--- config.mk ---
export PLATFORM = ihp-sg13g2
export DESIGN_NAME = rob_commit_flat
export DESIGN_NICKNAME = d
export VERILOG_FILES = /design/src/rtl/rob_pkg.sv /design/src/rtl/rob_commit_if.sv /design/src/rtl/rob_retire_select.sv /design/src/rtl/rob_commit.sv /design/src/flat_wrapper.sv
export SDC_FILE = /design/constraint.sdc
export NUM_CORES = 2
export LEC_CHECK = 0
export BUFFER_PORTS_ARGS = -buffer_cell sg13g2_buf_2
export CORE_MARGIN = 24
export CORE_UTILIZATION = 40
export DETAILED_ROUTE_END_ITERATION = 10
export GPL_TIMING_DRIVEN = 0
export MAX_ROUTING_LAYER = Metal4
export PLACE_DENSITY = 0.55
export SETUP_SLACK_MARGIN = 0.05
export SLEW_MARGIN = 20
export SYNTH_ARGS = -nofsm -noshare
export SYNTH_HDL_FRONTEND = slang
export SYNTH_HIERARCHICAL = 1
export SYNTH_SLANG_ARGS = --single-unit
--- constraint.sdc ---
create_clock -name clk -period 1.8 [get_ports clk]
set_clock_uncertainty 0.2 [all_clocks]
set_input_delay 0.27 -clock clk [delete_from_list [all_inputs] [get_ports clk]]
set_output_delay 0.27 -clock clk [all_outputs]
set_load 0.01 [all_outputs]
--- src/rtl/rob_pkg.sv ---
// Shared sizing constants and the reorder-buffer entry layout for the commit stage.
package rob_pkg;
    localparam int unsigned SIZE           = 32;
    localparam int unsigned REG_NUM        = 64;
    localparam int unsigned ROB_DEPTH      = 16;
    localparam int unsigned COMPLETE_PORTS = 2;
    localparam int unsigned WRITE_PORTS    = 3;

    localparam int unsigned TAG_W = $clog2(ROB_DEPTH);
    localparam int unsigned REG_W = $clog2(REG_NUM);
    localparam int unsigned CNT_W = TAG_W + 1;
    localparam int unsigned N_W   = $clog2(WRITE_PORTS + 1);

    typedef struct packed {
        logic             valid;
        logic             done;
        logic             has_dest;
        logic [REG_W-1:0] dest;
        logic [SIZE-1:0]  data;
    } rob_entry_t;
endpackage

--- src/rtl/rob_commit_if.sv ---
// Dispatch, completion, register-file write and status bundle of the commit stage.
interface rob_commit_if;
    import rob_pkg::*;

    logic                                     flush;
    logic                                     disp_valid;
    logic                                     disp_has_dest;
    logic [REG_W-1:0]                         disp_dest_reg;
    logic                                     disp_ready;
    logic [TAG_W-1:0]                         disp_tag;
    logic [COMPLETE_PORTS-1:0]                cmpl_valid;
    logic [COMPLETE_PORTS-1:0][TAG_W-1:0]     cmpl_tag;
    logic [COMPLETE_PORTS-1:0][SIZE-1:0]      cmpl_data;
    logic [WRITE_PORTS-1:0]                   RegWrite;
    logic [WRITE_PORTS-1:0][REG_W-1:0]        write_reg;
    logic [WRITE_PORTS-1:0][SIZE-1:0]         write_data;
    logic [TAG_W:0]                           count;
    logic                                     empty;

    modport master (
        output flush, disp_valid, disp_has_dest, disp_dest_reg, cmpl_valid, cmpl_tag, cmpl_data,
        input  disp_ready, disp_tag, RegWrite, write_reg, write_data, count, empty
    );

    modport slave (
        input  flush, disp_valid, disp_has_dest, disp_dest_reg, cmpl_valid, cmpl_tag, cmpl_data,
        output disp_ready, disp_tag, RegWrite, write_reg, write_data, count, empty
    );
endinterface

--- src/rtl/rob_retire_select.sv ---
// Counts consecutive completed entries from the head, capped at the retire width.
module rob_retire_select
    import rob_pkg::*;
(
    input  logic [TAG_W-1:0]                    head,
    input  logic [ROB_DEPTH-1:0]                valid,
    input  logic [ROB_DEPTH-1:0]                done,
    output logic [N_W-1:0]                      n,
    output logic [WRITE_PORTS-1:0][TAG_W-1:0]   idx
);
    logic stop;

    always_comb begin
        n    = '0;
        stop = 1'b0;
        idx  = '0;
        for (int k = 0; k < WRITE_PORTS; k++) begin
            idx[k] = head + TAG_W'(k);
            // A valid entry implies it is occupied, so this also bounds n by count.
            if (!stop && valid[idx[k]] && done[idx[k]]) begin
                n = n + N_W'(1);
            end else begin
                stop = 1'b1;
            end
        end
    end
endmodule

--- src/rtl/rob_commit.sv ---
// In-order commit stage: circular reorder buffer with out-of-order completion and
// up to WRITE_PORTS in-order retirements per cycle into the register file.
module rob_commit
    import rob_pkg::*;
(
    input  logic         clk,
    input  logic         rst_n,
    rob_commit_if.slave  rif
);
    rob_entry_t                             entry_q [ROB_DEPTH];
    rob_entry_t                             entry_d [ROB_DEPTH];
    logic [TAG_W-1:0]                       head_q, head_d;
    logic [TAG_W-1:0]                       tail_q, tail_d;
    logic [CNT_W-1:0]                       count_q, count_d;
    logic [WRITE_PORTS-1:0]                 reg_write_q, reg_write_d;
    logic [WRITE_PORTS-1:0][REG_W-1:0]      write_reg_q, write_reg_d;
    logic [WRITE_PORTS-1:0][SIZE-1:0]       write_data_q, write_data_d;

    logic [ROB_DEPTH-1:0]                   valid_vec, done_vec;
    logic [N_W-1:0]                         ret_n;
    logic [WRITE_PORTS-1:0][TAG_W-1:0]      ret_idx;
    logic                                   accept;

    always_comb begin
        valid_vec = '0;
        done_vec  = '0;
        for (int i = 0; i < ROB_DEPTH; i++) begin
            valid_vec[i] = entry_q[i].valid;
            done_vec[i]  = entry_q[i].done;
        end
    end

    rob_retire_select u_select (
        .head  (head_q),
        .valid (valid_vec),
        .done  (done_vec),
        .n     (ret_n),
        .idx   (ret_idx)
    );

    // Only registered occupancy gates dispatch; a same-cycle retire gives no credit.
    assign rif.disp_ready = (count_q < CNT_W'(ROB_DEPTH));
    assign rif.disp_tag   = tail_q;
    assign rif.count      = count_q;
    assign rif.empty      = (count_q == '0);
    assign rif.RegWrite   = reg_write_q;
    assign rif.write_reg  = write_reg_q;
    assign rif.write_data = write_data_q;
    assign accept         = rif.disp_valid && rif.disp_ready;

    always_comb begin
        entry_d      = entry_q;
        head_d       = head_q;
        tail_d       = tail_q;
        count_d      = count_q;
        reg_write_d  = '0;
        write_reg_d  = write_reg_q;
        write_data_d = write_data_q;

        if (rif.flush) begin
            for (int i = 0; i < ROB_DEPTH; i++) begin
                entry_d[i].valid = 1'b0;
                entry_d[i].done  = 1'b0;
            end
            head_d  = '0;
            tail_d  = '0;
            count_d = '0;
        end else begin
            // Ascending port order lets the higher index win on a shared tag.
            for (int p = 0; p < COMPLETE_PORTS; p++) begin
                if (rif.cmpl_valid[p] && entry_q[rif.cmpl_tag[p]].valid) begin
                    entry_d[rif.cmpl_tag[p]].done = 1'b1;
                    entry_d[rif.cmpl_tag[p]].data = rif.cmpl_data[p];
                end
            end

            for (int k = 0; k < WRITE_PORTS; k++) begin
                if (k < int'(ret_n)) begin
                    reg_write_d[k]  = entry_q[ret_idx[k]].has_dest &&
                                      (entry_q[ret_idx[k]].dest != '0);
                    write_reg_d[k]  = entry_q[ret_idx[k]].dest;
                    write_data_d[k] = entry_q[ret_idx[k]].data;
                    entry_d[ret_idx[k]].valid = 1'b0;
                    entry_d[ret_idx[k]].done  = 1'b0;
                end
            end
            head_d = head_q + TAG_W'(ret_n);

            if (accept) begin
                entry_d[tail_q] = '{valid: 1'b1, done: 1'b0, has_dest: rif.disp_has_dest,
                                    dest: rif.disp_dest_reg, data: '0};
                tail_d = tail_q + TAG_W'(1);
            end
            count_d = count_q + CNT_W'(accept) - CNT_W'(ret_n);
        end
    end

    always_ff @(posedge clk or negedge rst_n) begin
        if (!rst_n) begin
            for (int i = 0; i < ROB_DEPTH; i++) begin
                entry_q[i] <= '0;
            end
            head_q       <= '0;
            tail_q       <= '0;
            count_q      <= '0;
            reg_write_q  <= '0;
            write_reg_q  <= '0;
            write_data_q <= '0;
        end else begin
            for (int i = 0; i < ROB_DEPTH; i++) begin
                entry_q[i] <= entry_d[i];
            end
            head_q       <= head_d;
            tail_q       <= tail_d;
            count_q      <= count_d;
            reg_write_q  <= reg_write_d;
            write_reg_q  <= write_reg_d;
            write_data_q <= write_data_d;
        end
    end
endmodule

--- src/flat_wrapper.sv ---
// flat-port wrapper written by rule: the top's interface ports become plain ports
module rob_commit_flat import rob_pkg::*;
  (clk, rst_n, rif_flush, rif_disp_valid, rif_disp_has_dest, rif_disp_dest_reg, rif_cmpl_valid, rif_cmpl_tag, rif_cmpl_data, rif_disp_ready, rif_disp_tag, rif_RegWrite, rif_write_reg, rif_write_data, rif_count, rif_empty);
  rob_commit_if rif_i ();
  input  logic clk;
  input  logic rst_n;
  input wire logic [$bits(rif_i.flush)-1:0] rif_flush;
  input wire logic [$bits(rif_i.disp_valid)-1:0] rif_disp_valid;
  input wire logic [$bits(rif_i.disp_has_dest)-1:0] rif_disp_has_dest;
  input wire logic [$bits(rif_i.disp_dest_reg)-1:0] rif_disp_dest_reg;
  input wire logic [$bits(rif_i.cmpl_valid)-1:0] rif_cmpl_valid;
  input wire logic [$bits(rif_i.cmpl_tag)-1:0] rif_cmpl_tag;
  input wire logic [$bits(rif_i.cmpl_data)-1:0] rif_cmpl_data;
  output wire logic [$bits(rif_i.disp_ready)-1:0] rif_disp_ready;
  output wire logic [$bits(rif_i.disp_tag)-1:0] rif_disp_tag;
  output wire logic [$bits(rif_i.RegWrite)-1:0] rif_RegWrite;
  output wire logic [$bits(rif_i.write_reg)-1:0] rif_write_reg;
  output wire logic [$bits(rif_i.write_data)-1:0] rif_write_data;
  output wire logic [$bits(rif_i.count)-1:0] rif_count;
  output wire logic [$bits(rif_i.empty)-1:0] rif_empty;
  assign rif_i.flush = rif_flush;
  assign rif_i.disp_valid = rif_disp_valid;
  assign rif_i.disp_has_dest = rif_disp_has_dest;
  assign rif_i.disp_dest_reg = rif_disp_dest_reg;
  assign rif_i.cmpl_valid = rif_cmpl_valid;
  assign rif_i.cmpl_tag = rif_cmpl_tag;
  assign rif_i.cmpl_data = rif_cmpl_data;
  assign rif_disp_ready = rif_i.disp_ready;
  assign rif_disp_tag = rif_i.disp_tag;
  assign rif_RegWrite = rif_i.RegWrite;
  assign rif_write_reg = rif_i.write_reg;
  assign rif_write_data = rif_i.write_data;
  assign rif_count = rif_i.count;
  assign rif_empty = rif_i.empty;
  rob_commit u_core (.clk(clk), .rst_n(rst_n), .rif(rif_i));
endmodule
==> impl_metrics.toml <==
[finish]
final_util_pct = 51.3
fin_cells = 7413
fill_cells = 14678
layout.nets = 7484
largest_reg_flops = 640
syn_to_final_growth_pct = 27.1
final_layout_size_suffix_gt1_share_pct = 24.5

[timing]
rsz0062_at_grt = "yes"
setup-violations-final = 762
period_needed_ns = 2.36
min_period_over_period_pct = 131
worstMarginPinSlew_ns = 0.667
fin_setup_tns_ns = -130.32
setup_ws_ns = -0.563
fmax_mhz = 423
drv_fanout = 1
relSlewSlack_pct = 73.4
hold_violations = 0
hold_slack_ns = 0.105
drv_slew = 0

[cts]
clock-root-buffer = "buf_16"
htree_levels = 4
cts_tree = "built"
cts_made_buffers = 116
cts_sinks = 786
clkTransAtPathRegs_ns = 0.03
cts_buffer_depth = 3
clkLatencyLatePin_ns = 0.40

[floorplan]
ios = 213
n_tap_cell = 0
num_rows = 137
start_util_pct = 40.4
die_area_sq_mm = 0.326
die_w_microns = 571
core_sq_mm = 0.270
die_h_microns = 571

[grt]
antenna_found_initial = 2
grt.total_usage_pct = 27.2
globalRouteOverflowTotal = 0
grt_pass1_vias = 60265
grt_pass1_wl_mm = 674
grt_max_degree = 17

[critical_path]
max_stage_delay_ns = 0.21
slowest_stage = "dfrbpq_2"
cp-startpoint = "u_core/head_q[3]"
crit_top_cell = "buf_16"
cp_cell_sequence = "buf_16, buf_16, buf_16, nor2_2, a22oi_1, mux2_1, nand4_1, a22oi_1, nor2_1, buf_2, buf_8, buf_16, nor2_2, buf_8, buf_2, nor3_2, a22oi_1, o21ai_1, nor4_1"
rr_startpoint = "u_core/head_q[3]"
critical_path_class = "reg2reg"
crit_arrival_ns = 2.41
crit_path_max_fanout = 7
cp.required_ns = 1.85
start_kind = "flop"
crit_path_end_kind = "flop"

[detailed_routing]
drc_errors = 0
totalWireLength_mm = 522
metal2_length_mm = 204
routed_via_density = 9.00
drtPass1Iterations = 10
antenna_left = 0
avgRoutedWirePerCell_microns = 70.5
wl_metal4_mm = 73.2
wl_metal3_mm = 245
num_vias = 66750
drtIter0Drc = 10305

[place]
hpwlAfterDp_mm = 416
io_buffers = 132
dp.cells = 6926
place.gp.congestion = 0.783

[power]
peakVddDrop_mv = 10.1
powerDensity_mw_per_mm2 = 335
cellLeakagePower_nw = 9480

[synth]
synth.largest_area_cell = "dfrbpq_1"
syn_avg_cell_area_sq_um = 18.3
syn-num-nets = 6053
ys_seq_area_share_pct = 35.3
ys_seq_elements = 786
synth-main-ff-cell = "dfrbpq_1"
synth_top_area_share_pct = 35.3
synthTopCellsByArea = "dfrbpq_1 (35%), mux4_1 (20%), o21ai_1 (5.8%), mux2_1 (3.7%), a21oi_1 (3.6%)"
synth.distinct_cells = 36
ys_warn_count = 5
netlist_area_sq_mm = 0.109
syn_inst = 5968

[worst_hold_path]
worstHoldStart = "u_core/rif.write_reg[11]"
hp-class = "reg2reg"

[outcome]
outcome = "finished with violations"
violations = "max-fanout violations, negative setup slack"

[flow_run]
max_cap_viol_count = 0
==> metrics by stage <==
step | worst slack, ns | instance area (sq um) | total power [W]
after global routing | -0.642 | 139000 | 0.0470
after floorplan | -0.0873 | 110000 | 0.0269
after CTS | -0.476 | 136000 | 0.0458
after global placement | -10.10 | 111000 | 0.0293
after detailed placement | -2.06 | 117000 | 0.0289
final | -0.563 | 139000 | 0.0465
==> final timing paths <==
kind / to / slack, ns / depth (start not counted)
max reg2reg: u_core/done_vec[1] / -0.56 / 19
max in group asynchronous: u_core/entry_q[235] / -0.13 / 7
min: u_core/rif.write_reg[11] / 0.10 / 1
max: u_core/done_vec[1] / -0.56 / 19
min reg2reg: u_core/rif.write_reg[11] / 0.10 / 1
min in group asynchronous: u_core/entry_q[97] / 0.35 / 3
==> logic make-up after synthesis <==
family	after synthesis	share of synthesized area [%]
AO/OA/AOI/OAI	1622	14.9
multiplexers	800	23.8
buffers and inverters	986	10.7
flip-flops	786	35.3
XOR/XNOR	17	0.226
AND/OR/NAND/NOR	1757	15.1
==> per-layer routing <==
layer	vias to the layer above	GRT usage (%)	part of all wire (%)
Metal5	-	-	0
Metal4	0	3.47	14
Metal3	7043	33.7	47
Metal2	33125	43.1	39
Metal1	26582	-	-
==> report_power, final <==
part	internal, W	switching, W	total [W]
combinational	0.00224	0.00308	0.00531
sequential	0.0242	0.000258	0.0245
clock	0.0105	0.00627	0.0168
==> cell usage after synthesis (all sizes together), types with 4 or more instances <==
master  instances
nor2b          55
buf           927
nand4          18
nand2         389
nor3          213
nor2           47
nand2b        337
and4          126
o21ai         695
inv            59
a21o          278
a22oi         172
a221oi         39
and2           18
a21oi         438
mux4          577
or2            49
nor4          279
and3            8
mux2          223
xor2            4
nand3b          8
nand3         207
dfrbpq        786
xnor2          13
==> cells in the final DEF, fill, tap and decap left out, types with 4 or more instances in the layout <==
master	count
a21o_1	278
a21oi_1	415
a21oi_2	23
a221oi_1	39
a22oi_1	172
and2_1	15
and3_1	8
and4_1	126
buf_1	658
buf_16	297
buf_2	590
buf_4	268
buf_8	484
dfrbpq_1	764
dfrbpq_2	22
dlygate4sd3_1	73
inv_1	55
inv_2	4
mux2_1	223
mux4_1	577
nand2_1	351
nand2_2	38
nand2b_1	337
nand3_1	207
nand3b_1	8
nand4_1	18
nor2_1	29
nor2_2	18
nor2b_1	46
nor2b_2	9
nor3_1	189
nor3_2	24
nor4_1	247
nor4_2	32
o21ai_1	695
or2_1	47
xnor2_1	13
xor2_1	4
==> worst max-delay path: cells and delay by family (launching register included) <==
family          cells  cell delay, ns
simple gates        6            0.54
mux                 1            0.13
flops               1            0.21
compound gates      4            0.50
buf+inv             8            0.63
==> layout make-up <==
cell class / instances / area (sq um) / area share [%]
antenna: 2 / 10.9 / 0.00784
buffer: 910 / 14600 / 10.5
clock buffer: 130 / 5900 / 4.25
inverter: 59 / 328 / 0.237
multi-input combinational: 4196 / 59900 / 43.1
sequential: 786 / 38500 / 27.8
timing repair buffer: 1330 / 19700 / 14.2
==> what timing repair did <==
| item | in CTS | in global routing |
|---|---|---|
| pin swaps | 118 | 59 |
| hold endpoints to repair | 318 | 0 |
| cloned | 0 | 0 |
| hold buffers | 73 | 0 |
| endpoints found under the setup margin | 1031 | 791 |
| resized for setup | 1492 | 332 |
| setup buffers | 221 | 95 |
Note: power is estimated with default switching activity, not from simulation.
